Note: the PDK is modified. The flow below ran on IHP SG13G2 with a modified .lib file, in which the cells' delays, pin capacitances and power were randomly rescaled. The results are therefore not those of the original IHP SG13G2. The other PDK files (.lef, .gds, wire RC) are unchanged.

[config.mk]
export PLATFORM = ihp-sg13g2
export DESIGN_NAME = pipeline_stall_ctrl_flat
export DESIGN_NICKNAME = d
export VERILOG_FILES = /design/src/rtl/pipeline_stall_ctrl_pkg.sv /design/src/rtl/pipeline_stall_ctrl_if.sv /design/src/rtl/pipeline_stall_ctrl_sat_counter.sv /design/src/rtl/pipeline_stall_ctrl.sv /design/src/flat_wrapper.sv
export SDC_FILE = /design/constraint.sdc
export NUM_CORES = 1
export LEC_CHECK = 0
export BUFFER_PORTS_ARGS = -buffer_cell sg13g2_buf_2
export CAP_MARGIN = 5
export CORE_ASPECT_RATIO = 0.8
export CORE_MARGIN = 30
export CORE_UTILIZATION = 40
export CTS_CLUSTER_SIZE = 5
export DETAILED_ROUTE_END_ITERATION = 7
export LIB_FILES = /design/modified/sg13g2_stdcell_typ_1p20V_25C.lib
export PLACE_DENSITY_LB_ADDON = 0.1
export SLEW_MARGIN = 20
export SYNTH_ARGS = -nofsm -noshare
export SYNTH_HDL_FRONTEND = slang
export SYNTH_SLANG_ARGS = --single-unit
[constraint.sdc]
create_clock -name clk -period 1.05 [get_ports clk]
set_clock_uncertainty 0.1 [all_clocks]
set_input_delay 0.21 -clock clk [delete_from_list [all_inputs] [get_ports clk]]
set_output_delay 0.21 -clock clk [all_outputs]
set_load 0.01 [all_outputs]
[src/rtl/pipeline_stall_ctrl_pkg.sv]
// pipeline_stall_ctrl_pkg: shared stall-controller states, control bundle and NOP constants.
package pipeline_stall_ctrl_pkg;
    typedef enum logic [1:0] {RUN, HZ_STALL, BR_FLUSH, MEM_FREEZE} state_t;
    typedef struct packed {
        logic pc_we;
        logic ifid_we;
        logic ifid_flush;
        logic idex_flush;
        logic exmem_we;
    } ctrl_t;
    localparam logic [31:0] NOP_INSTR   = 32'h0000_0013;
    localparam ctrl_t       CTRL_RUN    = '{1'b1, 1'b1, 1'b0, 1'b0, 1'b1};
    localparam ctrl_t       CTRL_FREEZE = '{1'b0, 1'b0, 1'b0, 1'b0, 1'b0};
    localparam ctrl_t       CTRL_FLUSH  = '{1'b1, 1'b1, 1'b1, 1'b1, 1'b1};
    localparam ctrl_t       CTRL_STALL  = '{1'b0, 1'b0, 1'b0, 1'b1, 1'b1};
endpackage

[src/rtl/pipeline_stall_ctrl_if.sv]
// pipeline_stall_ctrl_if: hazard inputs and pipeline-register controls between hazard unit and datapath.
interface pipeline_stall_ctrl_if #(parameter int CNT_W = 16);
    logic             hazard_detected;
    logic             branch_taken_exe;
    logic             mem_busy;
    logic             pc_write_en;
    logic             if_id_write_en;
    logic             if_id_flush;
    logic             id_ex_flush;
    logic             ex_mem_write_en;
    logic             hazard_timeout;
    logic [CNT_W-1:0] stall_cycles;
    logic [CNT_W-1:0] flush_events;
    modport master (
        output hazard_detected, branch_taken_exe, mem_busy,
        input  pc_write_en, if_id_write_en, if_id_flush, id_ex_flush, ex_mem_write_en,
        input  hazard_timeout, stall_cycles, flush_events
    );
    modport slave (
        input  hazard_detected, branch_taken_exe, mem_busy,
        output pc_write_en, if_id_write_en, if_id_flush, id_ex_flush, ex_mem_write_en,
        output hazard_timeout, stall_cycles, flush_events
    );
endinterface

[src/rtl/pipeline_stall_ctrl_sat_counter.sv]
// sat_counter: counter that sticks at all-ones instead of wrapping.
module sat_counter #(parameter int W = 16) (
    input  logic         clk,
    input  logic         rst_n,
    input  logic         inc,
    input  logic         clr,
    output logic [W-1:0] count
);
    always_ff @(posedge clk or negedge rst_n)
        if (!rst_n) count <= '0;
        else count <= clr ? '0 : (inc && !(&count)) ? count + W'(1) : count;
endmodule

[src/rtl/pipeline_stall_ctrl.sv]
// pipeline_stall_ctrl: drives pipeline write enables/flushes from hazard, branch and memory-wait inputs,
// with a sticky stall watchdog and saturating stall/flush counters.
module pipeline_stall_ctrl
    import pipeline_stall_ctrl_pkg::*;
#(
    parameter int CNT_W     = 16,
    parameter int MAX_STALL = 4
) (
    input logic                 clk,
    input logic                 rst_n,
    pipeline_stall_ctrl_if.slave bus
);
    localparam int SW = $clog2(MAX_STALL + 1);
    state_t        state, ret_state, eff_state, next_state;
    logic [SW-1:0] stall_run, stall_run_inc;
    logic          qual_hz, flush_inc, timeout;
    ctrl_t         ctrl;
    always_comb begin
        // a freeze is transparent: on release we decide as if still in the pre-freeze state
        eff_state     = (state == MEM_FREEZE) ? ret_state : state;
        qual_hz       = bus.hazard_detected && !bus.mem_busy && !bus.branch_taken_exe && eff_state != BR_FLUSH;
        flush_inc     = bus.branch_taken_exe && !bus.mem_busy;
        next_state    = bus.mem_busy ? MEM_FREEZE : flush_inc ? BR_FLUSH : qual_hz ? HZ_STALL : RUN;
        ctrl          = !rst_n ? CTRL_RUN : bus.mem_busy ? CTRL_FREEZE : flush_inc ? CTRL_FLUSH :
                        qual_hz ? CTRL_STALL : CTRL_RUN;
        stall_run_inc = (stall_run == SW'(MAX_STALL)) ? stall_run : stall_run + SW'(1);
    end
    always_ff @(posedge clk or negedge rst_n)
        if (!rst_n) begin
            state     <= RUN;
            ret_state <= RUN;
            stall_run <= '0;
            timeout   <= 1'b0;
        end else begin
            state <= next_state;
            if (bus.mem_busy && state != MEM_FREEZE) ret_state <= state;
            if (!bus.mem_busy) stall_run <= qual_hz ? stall_run_inc : '0;
            if (qual_hz && stall_run_inc == SW'(MAX_STALL)) timeout <= 1'b1;
        end
    sat_counter #(.W(CNT_W)) u_stall_cnt (
        .clk(clk), .rst_n(rst_n), .inc(qual_hz), .clr(1'b0), .count(bus.stall_cycles)
    );
    sat_counter #(.W(CNT_W)) u_flush_cnt (
        .clk(clk), .rst_n(rst_n), .inc(flush_inc), .clr(1'b0), .count(bus.flush_events)
    );
    assign bus.pc_write_en     = ctrl.pc_we;
    assign bus.if_id_write_en  = ctrl.ifid_we;
    assign bus.if_id_flush     = ctrl.ifid_flush;
    assign bus.id_ex_flush     = ctrl.idex_flush;
    assign bus.ex_mem_write_en = ctrl.exmem_we;
    assign bus.hazard_timeout  = timeout;
endmodule

[src/flat_wrapper.sv]
// flat-port wrapper written by rule: the top's interface ports become plain ports
module pipeline_stall_ctrl_flat import pipeline_stall_ctrl_pkg::*;
#(
    parameter int CNT_W     = 16,
    parameter int MAX_STALL = 4
)
  (clk, rst_n, bus_hazard_detected, bus_branch_taken_exe, bus_mem_busy, bus_pc_write_en, bus_if_id_write_en, bus_if_id_flush, bus_id_ex_flush, bus_ex_mem_write_en, bus_hazard_timeout, bus_stall_cycles, bus_flush_events);
  pipeline_stall_ctrl_if #(.CNT_W(CNT_W)) bus_i ();
  input logic clk;
  input logic rst_n;
  input wire logic [$bits(bus_i.hazard_detected)-1:0] bus_hazard_detected;
  input wire logic [$bits(bus_i.branch_taken_exe)-1:0] bus_branch_taken_exe;
  input wire logic [$bits(bus_i.mem_busy)-1:0] bus_mem_busy;
  output wire logic [$bits(bus_i.pc_write_en)-1:0] bus_pc_write_en;
  output wire logic [$bits(bus_i.if_id_write_en)-1:0] bus_if_id_write_en;
  output wire logic [$bits(bus_i.if_id_flush)-1:0] bus_if_id_flush;
  output wire logic [$bits(bus_i.id_ex_flush)-1:0] bus_id_ex_flush;
  output wire logic [$bits(bus_i.ex_mem_write_en)-1:0] bus_ex_mem_write_en;
  output wire logic [$bits(bus_i.hazard_timeout)-1:0] bus_hazard_timeout;
  output wire logic [$bits(bus_i.stall_cycles)-1:0] bus_stall_cycles;
  output wire logic [$bits(bus_i.flush_events)-1:0] bus_flush_events;
  assign bus_i.hazard_detected = bus_hazard_detected;
  assign bus_i.branch_taken_exe = bus_branch_taken_exe;
  assign bus_i.mem_busy = bus_mem_busy;
  assign bus_pc_write_en = bus_i.pc_write_en;
  assign bus_if_id_write_en = bus_i.if_id_write_en;
  assign bus_if_id_flush = bus_i.if_id_flush;
  assign bus_id_ex_flush = bus_i.id_ex_flush;
  assign bus_ex_mem_write_en = bus_i.ex_mem_write_en;
  assign bus_hazard_timeout = bus_i.hazard_timeout;
  assign bus_stall_cycles = bus_i.stall_cycles;
  assign bus_flush_events = bus_i.flush_events;
  pipeline_stall_ctrl #(.CNT_W(CNT_W), .MAX_STALL(MAX_STALL)) u_core (.clk(clk), .rst_n(rst_n), .bus(bus_i));
endmodule
[ihp-sg13g2_excerpts/config.mk]
# From ihp-sg13g2/config.mk (excerpt)
# A value set with ?= is a default, which the design's own settings replace.
export DONT_USE_CELLS += \
sg13g2_lgcp_1 \
sg13g2_sighold \
sg13g2_slgcp_1 \
sg13g2_dfrbp_2
export MIN_ROUTING_LAYER    ?= Metal2
export MAX_ROUTING_LAYER    ?= Metal5
[ihp-sg13g2_excerpts/tech.lef]
# From ihp-sg13g2/lef/sg13g2_tech.lef (excerpt)
LAYER Metal1
  TYPE ROUTING ;
  DIRECTION HORIZONTAL ;
  PITCH 0.42 ;
  WIDTH 0.16 ;
END Metal1
LAYER Metal2
  TYPE ROUTING ;
  DIRECTION VERTICAL ;
  PITCH 0.48 ;
  WIDTH 0.20 ;
END Metal2
LAYER Metal3
  TYPE ROUTING ;
  DIRECTION HORIZONTAL ;
  PITCH 0.42 ;
  WIDTH 0.20 ;
END Metal3
LAYER Metal4
  TYPE ROUTING ;
  DIRECTION VERTICAL ;
  PITCH 0.48 ;
  WIDTH 0.20 ;
END Metal4
LAYER Metal5
  TYPE ROUTING ;
  DIRECTION HORIZONTAL ;
  PITCH 0.42 ;
  WIDTH 0.20 ;
END Metal5
# From ihp-sg13g2/lef/sg13g2_stdcell.lef (excerpt)
SITE CoreSite
  CLASS CORE ;
  SIZE 0.48 BY 3.78 ;
END CoreSite
[ihp-sg13g2_excerpts/setRC.tcl]
# From ihp-sg13g2/setRC.tcl (excerpt)
# Resistance in kohm and capacitance in pF, per um of wire. Final timing uses extracted values instead.
set_layer_rc -layer Metal2 -resistance 2.53519E-03 -capacitance 1.69121E-04
set_layer_rc -layer Metal3 -resistance 1.54329E-03 -capacitance 1.82832E-04
set_layer_rc -layer Metal4 -resistance 6.31424E-04 -capacitance 1.66454E-04
set_layer_rc -layer Metal5 -resistance 6.84051E-04 -capacitance 8.57431E-05
set_wire_rc -signal -resistance 2.07259E-03 -capacitance 1.73072E-04
set_wire_rc -clock -resistance 2.48603E-03 -capacitance 1.44812E-04
[ihp-sg13g2_excerpts/modified/cells.lib]
/* modified .lib (not the original values) */
/* An excerpt, not the whole library; the values are the modified ones that the flow read. It holds,
   for a selection of cell families, the type with the most instances after synthesis. It also
   covers part of the worst setup path after layout. Delay tables are given for some arcs of that
   path, cut to the rows and columns near its slews and loads. Further tables are examples, with
   their first few index points only. Everything else is left out. */
/* /design/modified/sg13g2_stdcell_typ_1p20V_25C.lib (modified) */
library (sg13g2_stdcell_typ_1p20V_25C) {
  delay_model : table_lookup;
  capacitive_load_unit (1,pf);
  leakage_power_unit : "1pW";
  time_unit : "1ns";
  voltage_unit : "1V";
  input_threshold_pct_fall : 50;
  input_threshold_pct_rise : 50;
  nom_voltage : 1.2;
  output_threshold_pct_fall : 50;
  output_threshold_pct_rise : 50;
  slew_lower_threshold_pct_fall : 20;
  slew_lower_threshold_pct_rise : 20;
  slew_upper_threshold_pct_fall : 80;
  slew_upper_threshold_pct_rise : 80;
  power_lut_template (POWER_7x7ds1) {
    variable_1 : input_transition_time;
    variable_2 : total_output_net_capacitance;
  }
  lu_table_template (TIMING_DELAY_7x7ds1) {
    variable_1 : input_net_transition;
    variable_2 : total_output_net_capacitance;
  }
  power_lut_template (passive_POWER_7x1ds1) {
    variable_1 : input_transition_time;
  }
  cell (sg13g2_a21oi_1) {
    area : 9.072;
    cell_leakage_power : 49.2251;
    pin (Y) {
      direction : "output";
      function : "!((A1*A2)+B1)";
    }
    pin (A1) {
      direction : "input";
      capacitance : 0.0020796;
      rise_capacitance : 0.00206028;
      fall_capacitance : 0.00209892;
    }
    pin (A2) {
      direction : "input";
      capacitance : 0.00210415;
      rise_capacitance : 0.00213612;
      fall_capacitance : 0.00207218;
    }
    pin (B1) {
      direction : "input";
      capacitance : 0.00198602;
      rise_capacitance : 0.00203467;
      fall_capacitance : 0.00193738;
    }
  }
  cell (sg13g2_a21oi_2) {
    area : 14.5152;
    pin (Y) {
      direction : "output";
      function : "!((A1*A2)+B1)";
      timing () {
        related_pin : "A1";
        timing_sense : negative_unate;
        timing_type : combinational;
        cell_rise (TIMING_DELAY_7x7ds1) {
          index_1 ("0.0186, 0.0966");
          index_2 ("0.001, 0.0468");
          values ( \
            "0.0247597, 0.103542", \
            "0.0390328, 0.122318" \
          );
        }
      }
    }
    pin (A1) {
      direction : "input";
      capacitance : 0.004011;
      rise_capacitance : 0.0039731;
      fall_capacitance : 0.00404889;
    }
    pin (A2) {
      direction : "input";
      capacitance : 0.00419539;
      rise_capacitance : 0.00425824;
      fall_capacitance : 0.00413255;
    }
    pin (B1) {
      direction : "input";
      capacitance : 0.00389168;
      rise_capacitance : 0.00398934;
      fall_capacitance : 0.00379401;
    }
  }
  cell (sg13g2_and4_1) {
    area : 14.5152;
    cell_leakage_power : 72.9163;
    pin (X) {
      direction : "output";
      function : "(A*B*C*D)";
      timing () {
        related_pin : "A";
        timing_sense : positive_unate;
        timing_type : combinational;
        cell_rise (TIMING_DELAY_7x7ds1) {
          index_1 ("0.0186, 0.0966, 0.174");
          index_2 ("0.001, 0.0234, 0.039");
          values ( \
            "0.114921, 0.198617, 0.24464", \
            "0.145299, 0.229687, 0.275629", \
            "0.170109, 0.255424, 0.301672" \
          );
        }
      }
    }
    pin (A) {
      direction : "input";
      capacitance : 0.00172993;
      rise_capacitance : 0.00172017;
      fall_capacitance : 0.00173969;
    }
    pin (B) {
      direction : "input";
      capacitance : 0.00182193;
      rise_capacitance : 0.00184709;
      fall_capacitance : 0.00179676;
    }
    pin (C) {
      direction : "input";
      capacitance : 0.00181857;
      rise_capacitance : 0.00185053;
      fall_capacitance : 0.00178661;
    }
    pin (D) {
      direction : "input";
      capacitance : 0.00182438;
      rise_capacitance : 0.00186323;
      fall_capacitance : 0.00178552;
    }
  }
  cell (sg13g2_buf_1) {
    area : 7.2576;
    cell_leakage_power : 63.9839;
    pin (X) {
      direction : "output";
      function : "A";
    }
    pin (A) {
      direction : "input";
      capacitance : 0.00178808;
      rise_capacitance : 0.00181126;
      fall_capacitance : 0.0017649;
    }
  }
  cell (sg13g2_buf_8) {
    area : 23.5872;
    pin (X) {
      direction : "output";
      function : "A";
      timing () {
        related_pin : "A";
        timing_sense : positive_unate;
        timing_type : combinational;
        cell_rise (TIMING_DELAY_7x7ds1) {
          index_1 ("0.0186, 0.0966");
          index_2 ("0.001, 0.1872");
          values ( \
            "0.0558704, 0.128711", \
            "0.0936785, 0.167695" \
          );
        }
      }
    }
    pin (A) {
      direction : "input";
      capacitance : 0.00676697;
      rise_capacitance : 0.00687999;
      fall_capacitance : 0.00665395;
    }
  }
  cell (sg13g2_dfrbpq_1) {
    area : 48.9888;
    cell_leakage_power : 193.996;
    pin (Q) {
      direction : "output";
      function : "IQ";
    }
    pin (CLK) {
      direction : "input";
      capacitance : 0.0025758;
      rise_capacitance : 0.0027615;
      fall_capacitance : 0.00235916;
      internal_power () {
        rise_power (passive_POWER_7x1ds1) {
          index_1 ("0.0186, 0.0966, 0.174");
          values ( \
            "0.0128143, 0.0123662, 0.0123968" \
          );
        }
      }
    }
    pin (D) {
      direction : "input";
      capacitance : 0.00132025;
      rise_capacitance : 0.00131086;
      fall_capacitance : 0.00132964;
    }
    pin (RESET_B) {
      direction : "input";
      capacitance : 0.00473059;
      rise_capacitance : 0.00473983;
      fall_capacitance : 0.00472289;
    }
    ff (IQ,IQN) {
      clear : "RESET_B'";
      clocked_on : "CLK";
      next_state : "D";
    }
  }
  cell (sg13g2_dfrbpq_2) {
    area : 50.8032;
    pin (Q) {
      direction : "output";
      function : "IQ";
      timing () {
        related_pin : "CLK";
        timing_sense : non_unate;
        timing_type : rising_edge;
        cell_fall (TIMING_DELAY_7x7ds1) {
          index_1 ("0.0186, 0.0966, 0.174");
          index_2 ("0.001, 0.0468");
          values ( \
            "0.121761, 0.167293", \
            "0.149192, 0.194672", \
            "0.167672, 0.213148" \
          );
        }
      }
    }
    pin (CLK) {
      direction : "input";
      capacitance : 0.00258453;
      rise_capacitance : 0.00277054;
      fall_capacitance : 0.00236751;
    }
    pin (D) {
      direction : "input";
      capacitance : 0.00132365;
      rise_capacitance : 0.0013144;
      fall_capacitance : 0.00133291;
    }
    pin (RESET_B) {
      direction : "input";
      capacitance : 0.00477157;
      rise_capacitance : 0.0047812;
      fall_capacitance : 0.00476354;
    }
    ff (IQ,IQN) {
      clear : "RESET_B'";
      clocked_on : "CLK";
      next_state : "D";
    }
  }
  cell (sg13g2_inv_1) {
    area : 5.4432;
    cell_leakage_power : 35.2818;
    pin (Y) {
      direction : "output";
      function : "!(A)";
      timing () {
        related_pin : "A";
        timing_sense : negative_unate;
        timing_type : combinational;
        cell_rise (TIMING_DELAY_7x7ds1) {
          index_1 ("0.0186, 0.0966");
          index_2 ("0.001, 0.0234");
          values ( \
            "0.0205647, 0.0848969", \
            "0.0398334, 0.127379" \
          );
        }
      }
    }
    pin (A) {
      direction : "input";
      capacitance : 0.00283878;
      rise_capacitance : 0.00289001;
      fall_capacitance : 0.00278755;
    }
  }
  cell (sg13g2_mux2_1) {
    area : 18.144;
    cell_leakage_power : 115.779;
    pin (X) {
      direction : "output";
      function : "(!S*A0)+(S*A1)";
      timing () {
        related_pin : "A0";
        timing_sense : positive_unate;
        timing_type : combinational;
        cell_rise (TIMING_DELAY_7x7ds1) {
          index_1 ("0.0186, 0.0966, 0.174");
          index_2 ("0.001, 0.0234, 0.039");
          values ( \
            "0.0754296, 0.142855, 0.185236", \
            "0.109336, 0.177079, 0.219553", \
            "0.13241, 0.201005, 0.243615" \
          );
        }
      }
    }
    pin (A0) {
      direction : "input";
      capacitance : 0.00269713;
      rise_capacitance : 0.00273832;
      fall_capacitance : 0.00265594;
    }
    pin (A1) {
      direction : "input";
      capacitance : 0.00279807;
      rise_capacitance : 0.00283909;
      fall_capacitance : 0.00275705;
    }
    pin (S) {
      direction : "input";
      capacitance : 0.0048988;
      rise_capacitance : 0.00494369;
      fall_capacitance : 0.00485391;
    }
  }
  cell (sg13g2_nand2_2) {
    area : 10.8864;
    pin (Y) {
      direction : "output";
      function : "!(A*B)";
      timing () {
        related_pin : "B";
        timing_sense : negative_unate;
        timing_type : combinational;
        cell_rise (TIMING_DELAY_7x7ds1) {
          index_1 ("0.0186, 0.0966, 0.174");
          index_2 ("0.001, 0.0468");
          values ( \
            "0.0226437, 0.0830987", \
            "0.0448709, 0.122824", \
            "0.0563034, 0.154602" \
          );
        }
      }
    }
    pin (A) {
      direction : "input";
      capacitance : 0.00536796;
      rise_capacitance : 0.00545685;
      fall_capacitance : 0.00527907;
    }
    pin (B) {
      direction : "input";
      capacitance : 0.0054846;
      rise_capacitance : 0.00571422;
      fall_capacitance : 0.00525499;
    }
  }
  cell (sg13g2_nand2b_1) {
    area : 9.072;
    pin (Y) {
      direction : "output";
      function : "!(!A_N*B)";
      timing () {
        related_pin : "A_N";
        timing_sense : positive_unate;
        timing_type : combinational;
        cell_fall (TIMING_DELAY_7x7ds1) {
          index_1 ("0.0186, 0.0966, 0.174");
          index_2 ("0.001, 0.0234, 0.039");
          values ( \
            "0.0576383, 0.145991, 0.204944", \
            "0.0872695, 0.176168, 0.235262", \
            "0.105653, 0.194825, 0.253921" \
          );
        }
      }
      timing () {
        related_pin : "B";
        timing_sense : negative_unate;
        timing_type : combinational;
        cell_fall (TIMING_DELAY_7x7ds1) {
          index_1 ("0.0186, 0.0966");
          index_2 ("0.001, 0.0234, 0.039");
          values ( \
            "0.034827, 0.121906, 0.180745", \
            "0.0562756, 0.154529, 0.214219" \
          );
        }
      }
    }
    pin (A_N) {
      direction : "input";
      capacitance : 0.00215249;
      rise_capacitance : 0.00218122;
      fall_capacitance : 0.00212377;
    }
    pin (B) {
      direction : "input";
      capacitance : 0.00290436;
      rise_capacitance : 0.00301796;
      fall_capacitance : 0.00279076;
    }
  }
  cell (sg13g2_nand3_1) {
    area : 9.072;
    cell_leakage_power : 69.7478;
    pin (Y) {
      direction : "output";
      function : "!(A*B*C)";
      internal_power () {
        related_pin : "C";
        rise_power (POWER_7x7ds1) {
          index_1 ("0.0186, 0.0966");
          index_2 ("0.001, 0.0234, 0.039");
          values ( \
            "0.00440062, 0.00442292, 0.0043488", \
            "0.00400336, 0.00422328, 0.00421243" \
          );
        }
      }
    }
    pin (A) {
      direction : "input";
      capacitance : 0.00276458;
      rise_capacitance : 0.00279911;
      fall_capacitance : 0.00273005;
    }
    pin (B) {
      direction : "input";
      capacitance : 0.00288911;
      rise_capacitance : 0.00299031;
      fall_capacitance : 0.00278791;
    }
    pin (C) {
      direction : "input";
      capacitance : 0.00286;
      rise_capacitance : 0.00297624;
      fall_capacitance : 0.00274377;
    }
  }
  cell (sg13g2_nor2_1) {
    area : 7.2576;
    cell_leakage_power : 34.8279;
    pin (Y) {
      direction : "output";
      function : "!(A+B)";
      timing () {
        related_pin : "A";
        timing_sense : negative_unate;
        timing_type : combinational;
        cell_rise (TIMING_DELAY_7x7ds1) {
          index_1 ("0.0186, 0.0966, 0.174");
          index_2 ("0.001, 0.0234, 0.039");
          values ( \
            "0.0339778, 0.140063, 0.212784", \
            "0.0531446, 0.165272, 0.238238", \
            "0.0635591, 0.187269, 0.261165" \
          );
        }
      }
    }
    pin (A) {
      direction : "input";
      capacitance : 0.00288865;
      rise_capacitance : 0.00286157;
      fall_capacitance : 0.00291572;
    }
    pin (B) {
      direction : "input";
      capacitance : 0.00277311;
      rise_capacitance : 0.00284313;
      fall_capacitance : 0.00270307;
    }
  }
  cell (sg13g2_o21ai_1) {
    area : 9.072;
    cell_leakage_power : 98.7792;
    pin (Y) {
      direction : "output";
      function : "!((A1+A2)*B1)";
      timing () {
        related_pin : "A1";
        timing_sense : negative_unate;
        timing_type : combinational;
        cell_rise (TIMING_DELAY_7x7ds1) {
          index_1 ("0.0186, 0.0966");
          index_2 ("0.001, 0.0234");
          values ( \
            "0.0494627, 0.165484", \
            "0.0705577, 0.189464" \
          );
        }
      }
    }
    pin (A1) {
      direction : "input";
      capacitance : 0.00252866;
      rise_capacitance : 0.00259813;
      fall_capacitance : 0.00245919;
    }
    pin (A2) {
      direction : "input";
      capacitance : 0.00250545;
      rise_capacitance : 0.00264566;
      fall_capacitance : 0.00236525;
    }
    pin (B1) {
      direction : "input";
      capacitance : 0.00240722;
      rise_capacitance : 0.00247472;
      fall_capacitance : 0.00233973;
    }
  }
  cell (sg13g2_or2_1) {
    area : 9.072;
    cell_leakage_power : 95.3628;
    pin (X) {
      direction : "output";
      function : "(A+B)";
      timing () {
        related_pin : "B";
        timing_sense : positive_unate;
        timing_type : combinational;
        cell_rise (TIMING_DELAY_7x7ds1) {
          index_1 ("0.0186, 0.0966");
          index_2 ("0.001, 0.0234, 0.039");
          values ( \
            "0.033402, 0.0754022, 0.10313", \
            "0.0552733, 0.0977197, 0.125542" \
          );
        }
      }
    }
    pin (A) {
      direction : "input";
      capacitance : 0.00209844;
      rise_capacitance : 0.00209041;
      fall_capacitance : 0.00210646;
    }
    pin (B) {
      direction : "input";
      capacitance : 0.00195255;
      rise_capacitance : 0.00199662;
      fall_capacitance : 0.00190848;
    }
  }
  cell (sg13g2_xnor2_1) {
    area : 14.5152;
    cell_leakage_power : 74.0115;
    pin (Y) {
      direction : "output";
      function : "!(A^B)";
      timing () {
        related_pin : "A";
        timing_sense : non_unate;
        timing_type : combinational;
        cell_rise (TIMING_DELAY_7x7ds1) {
          index_1 ("0.0186, 0.0966, 0.174");
          index_2 ("0.001, 0.0234, 0.039");
          values ( \
            "0.0315497, 0.108121, 0.160281", \
            "0.0475239, 0.126778, 0.17915", \
            "0.0574474, 0.142893, 0.195717" \
          );
        }
      }
      internal_power () {
        related_pin : "B";
        rise_power (POWER_7x7ds1) {
          index_1 ("0.0186, 0.0966, 0.174");
          index_2 ("0.001, 0.0234, 0.039");
          values ( \
            "0.0109774, 0.0109318, 0.0106828", \
            "0.0105121, 0.0107297, 0.0106768", \
            "0.0105198, 0.0107489, 0.010673" \
          );
        }
      }
    }
    pin (A) {
      direction : "input";
      capacitance : 0.00522826;
      rise_capacitance : 0.00525913;
      fall_capacitance : 0.0051974;
    }
    pin (B) {
      direction : "input";
      capacitance : 0.00473213;
      rise_capacitance : 0.00475194;
      fall_capacitance : 0.00471232;
    }
  }
}
(results with the modified .lib)
* Cells and area after synthesis, for the excerpt's cell types
** Cells by type
- dfrbpq_1 :: count 40, area 1959.6 um^2
- xnor2_1 :: count 16, area 232.2 um^2
- nand3_1 :: count 15, area 136.1 um^2
- a21oi_1 :: count 10, area 90.7 um^2
- nor2_1 :: count 9, area 65.3 um^2
- nand2b_1 :: count 8, area 72.6 um^2
- and4_1 :: count 7, area 101.6 um^2
- inv_1 :: count 7, area 38.1 um^2
- o21ai_1 :: count 5, area 45.4 um^2
- or2_1 :: count 5, area 45.4 um^2
- mux2_1 :: count 4, area 72.6 um^2
- buf_1 :: count 4, area 29.0 um^2
- other types (11) :: count 50, area 529.8 um^2
- total :: count 180, area 3418.3 um^2

* Slew, load and delay along the final worst setup path
Extracted parasitics: loads include the wires, and delays are computed at the effective capacitance, not at the whole load.
** Start of the path
- Path kind :: register to output
- Launch clock arrival :: 0.2170 ns
** Arc by arc
- dfrbpq_2 :: timing arc CLK -> Q, transitions rise -> fall, input wire delay 0.0000 ns, slew at the input 0.0440 ns, load 0.0072 pF, cell delay 0.1369 ns, arrival at the output 0.3539 ns
- nand2b_1 :: timing arc A_N -> Y, transitions fall -> fall, input wire delay 0.0001 ns, slew at the input 0.0186 ns, load 0.0063 pF, cell delay 0.0786 ns, arrival at the output 0.4325 ns
- a21oi_2 :: timing arc A1 -> Y, transitions fall -> rise, input wire delay 0.0001 ns, slew at the input 0.0459 ns, load 0.0139 pF, cell delay 0.0522 ns, arrival at the output 0.4849 ns
- or2_1 :: timing arc B -> X, transitions rise -> rise, input wire delay 0.0002 ns, slew at the input 0.0480 ns, load 0.0108 pF, cell delay 0.0600 ns, arrival at the output 0.5451 ns
- nand2b_1 :: timing arc B -> Y, transitions rise -> fall, input wire delay 0.0002 ns, slew at the input 0.0340 ns, load 0.0090 pF, cell delay 0.0710 ns, arrival at the output 0.6162 ns
- nand2_2 :: timing arc B -> Y, transitions fall -> rise, input wire delay 0.0001 ns, slew at the input 0.0595 ns, load 0.0166 pF, cell delay 0.0579 ns, arrival at the output 0.6742 ns
- buf_8 :: timing arc A -> X, transitions rise -> rise, input wire delay 0.0002 ns, slew at the input 0.0476 ns, load 0.0145 pF, cell delay 0.0752 ns, arrival at the output 0.7496 ns
** At the end point
- Data arrival time :: 0.7499 ns
- Required time :: 0.7400 ns
- Path slack :: -0.0099 ns

(results with the modified .lib)
==> out/summary.txt <==
buffer levels on the longest clock path = 2
CP Capture Type = output pin
most common cell after layout, fill and taps aside = buf_2
count of TritonRoute iterations in the first routing pass = 4
Worst setup SP type = flip-flop
Routability Congestion = 0.510
pins over their fanout limit = 0
maximum resistive drop on vdd = 31600 uV
count of input and output buffers = 42
Reg power frac = 0.636
Max Transition Viols Final = 0
maximum clock frequency = 944 MHz
combinational group share of total power = 0.160
Total Power = 0.00434 W
maximum single-stage delay on the critical path = 0.14 ns
count of vias placed by the detailed router = 1540
post-synthesis instance total = 180
Synthesized Nets = 185
fraction of the yosys area taken by sequential cells = 0.573
cell-by-cell trace of the critical path = nand2b_1, a21oi_2, or2_1, nand2b_1, nand2_2, buf_8
final-report setup violation count = 2
Worst-Skew Late Latency = 0.22 ns
total overflow reported by the global router = 0
power per unit of standard cell area = 1010 nW/um2
Vert. Die Dim = 143 um
total instance count after detailed placement = 256
most frequent cells in the layout = buf_2 (50), buf_1 (38), dfrbpq_1 (38), xnor2_1 (16), nand3_1 (15)
layout-stage area growth over the synthesis result = 25.8%
DIE WIDTH = 163 um
antenna violations before repair = 0
Synth Area per Inst = 19.0 um2
kind of critical path = flip-flop to output pin
required time at the endpoint of the critical path = 0.74 ns
number of rows created at floorplan = 21
Worst Path Max Fanout = 3
internal power of the cells = 0.00367 W
Sw Pwr = 0.000669 W
Root Driver = buf_4
LEAKAGE = 154 nW
Detailed Route Iter0 Violations = 61
cell types with the largest area share after synthesis = dfrbpq_1 (57%), xnor2_1 (6.8%), nand3_1 (4.0%)
fraction of power consumed by the clock network = 0.204
Std-Cell Core Area = 8150 um2
die footprint = 23300 um2
fraction of layout instances using a drive strength above 1 = 0.256
mean routed wirelength per cell = 25.0 um
minimum clock period = 1.06 ns
number of routed nets with antenna violations = 0
Layout Cells excl Fill = 273
Crit path arrival time = 0.75 ns
maximum level of the CTS H-tree = 3
diode count = 0
pin count of the biggest net entering global routing = 9
net switching fraction of the power = 0.154
CTS hold repair buffers = 0
Final nets = 280
tap cells = 0
violations in the final reports = setup timing
class of the tightest hold or removal check = primary input to flip-flop
DP Wirelength = 5370 um
TritonCTS clock tree = done
Multi-input gate area = 1390 um2
boundary pin count = 43
flip-flop and latch area = 1960 um2
number of maximum-capacitance violations = 0
vias in the first global route = 1709
ratio of routed vias to standard cells = 5.64
Unique masters post-synth = 23
utilization of the core after routing = 0.528
final clock period utilization by the worst path = 1.01
synthesis warning total = 1
starting density of the core = 0.419
top cell type by total area after synthesis = dfrbpq_1
global-route wire length before repair = 10500 um
top cell type's share of synthesized area = 0.573
Tightest Pin Transition = 0.212 ns
cell area after synthesis = 3420 um2
count of fill cells added during filler insertion = 472
Final Hold Violating Endpoints = 0
Yosys reg bits = 40
residual DRC count = 0
total routing usage reported by global routing = 0.0412
clock buffer count from CTS = 9
most frequent cell on the critical path = nand2b_1
CTS sink cnt = 40
final worst-path setup slack = -0.00988 ns
total routed wirelength = 6810 um
Critical Path Slowest Stage Cell = dfrbpq_2
outcome = finished with violations
clock-pin slew reported for the worst setup and hold paths after clock tree synthesis = 0.04 ns
worst slew margin relative to its limit = 0.915
RSZ-0062 raised after global routing = yes
## repair_timing
action                                  CTS  global route
setup buffers                             4             4
pin swaps                                 3             5
gates resized for setup                   4             9
endpoints found under the setup margin    6            13
## kinds of logic after synthesis
group,Yosys count,share of synthesized area
AND/OR/NAND/NOR,81,0.228
buffers and inverters,13,0.0249
multiplexers,4,0.0212
XOR/XNOR,23,0.0977
AO/OA/AOI/OAI,19,0.0547
flip-flops,40,0.573
## critical path, delay by kind of cell (launching register included)
family	cells	cell delay, ns
AND/OR/NAND/NOR	4	0.27
AO/OA/AOI/OAI	1	0.05
flip-flops	1	0.14
buffers and inverters	1	0.08
## power groups by stage
stage                     registers (W)  clock network, W  logic [W]
after detailed placement        0.00279                 0   0.000672
final                           0.00276          0.000886   0.000693
after CTS                       0.00276          0.000901   0.000684
after global placement          0.00278                 0   0.000663
after floorplan                 0.00285                 0   0.000210
after global routing            0.00277          0.000959   0.000753
## worst paths after layout
kind | startpoint | cells past startpoint | to | slack (ns)
max | u_core.ret_state[0]$_DFFE_PN0P_ | 6 | bus_pc_write_en | -0.01
min | bus_mem_busy | 2 | u_core.state[1]$_DFF_PN0_ | 0.03
max reg2reg | u_core.u_stall_cnt.count[5]$_DFFE_PN0P_ | 6 | u_core.u_stall_cnt.count[10]$_DFFE_PN0P_ | 0.02
min reg2reg | u_core.ret_state[1]$_DFFE_PN0P_ | 2 | u_core.ret_state[1]$_DFFE_PN0P_ | 0.09
max in group asynchronous | rst_n | 3 | u_core.u_flush_cnt.count[0]$_DFFE_PN0P_ | 0.39
min in group asynchronous | rst_n | 2 | u_core.u_stall_cnt.count[15]$_DFFE_PN0P_ | 0.18
## registers in the layout (all words and copies together) (netlist names)
register / count
u_core.u_stall_cnt.count: 16
u_core.stall_run: 3
u_core.state: 2
u_core.bus.hazard_timeout: 1
u_core.ret_state: 2
u_core.u_flush_cnt.count: 16
## layout make-up
class,instances,area share
inverter,7,0.00886
multi-input combinational,127,0.324
sequential,40,0.456
timing repair buffer,90,0.181
clock buffer,9,0.0304
## routing by layer
metal   global-route usage  vias to the layer above  wire (um)
Metal5                   0                        -          0
Metal4                   0                        0         29
Metal3              0.0705                       12       3020
Metal2              0.0970                      691       3760
Metal1                   -                      837          -
## metrics by stage
step / setup TNS, ns / worst slack (ns) / hold WS, ns / instance area [um2]
after CTS: -0.0290 / -0.0153 / 0.0232 / 4230
final: -0.0196 / -0.00988 / 0.0350 / 4300
after floorplan: 0 / 0.0227 / 0.0683 / 3420
after global routing: -0.355 / -0.0842 / 0.00615 / 4300
after global placement: -0.0114 / -0.00957 / 0.0746 / 4050
after detailed placement: -0.223 / -0.0344 / 0.0820 / 4050
## cells in the mapped netlist, drive strengths merged
cell / count
and2: 6
or2: 5
nand3: 15
nand2: 14
nor2: 9
mux2: 4
nand2b: 8
o21ai: 5
dfrbpq: 40
nor2b: 1
xnor2: 16
a21o: 4
nor3: 6
inv: 7
buf: 6
xor2: 7
and3: 3
and4: 7
nor4: 1
a21oi: 10
nand4: 6
No activity file was read; power rests on OpenSTA's default activity.
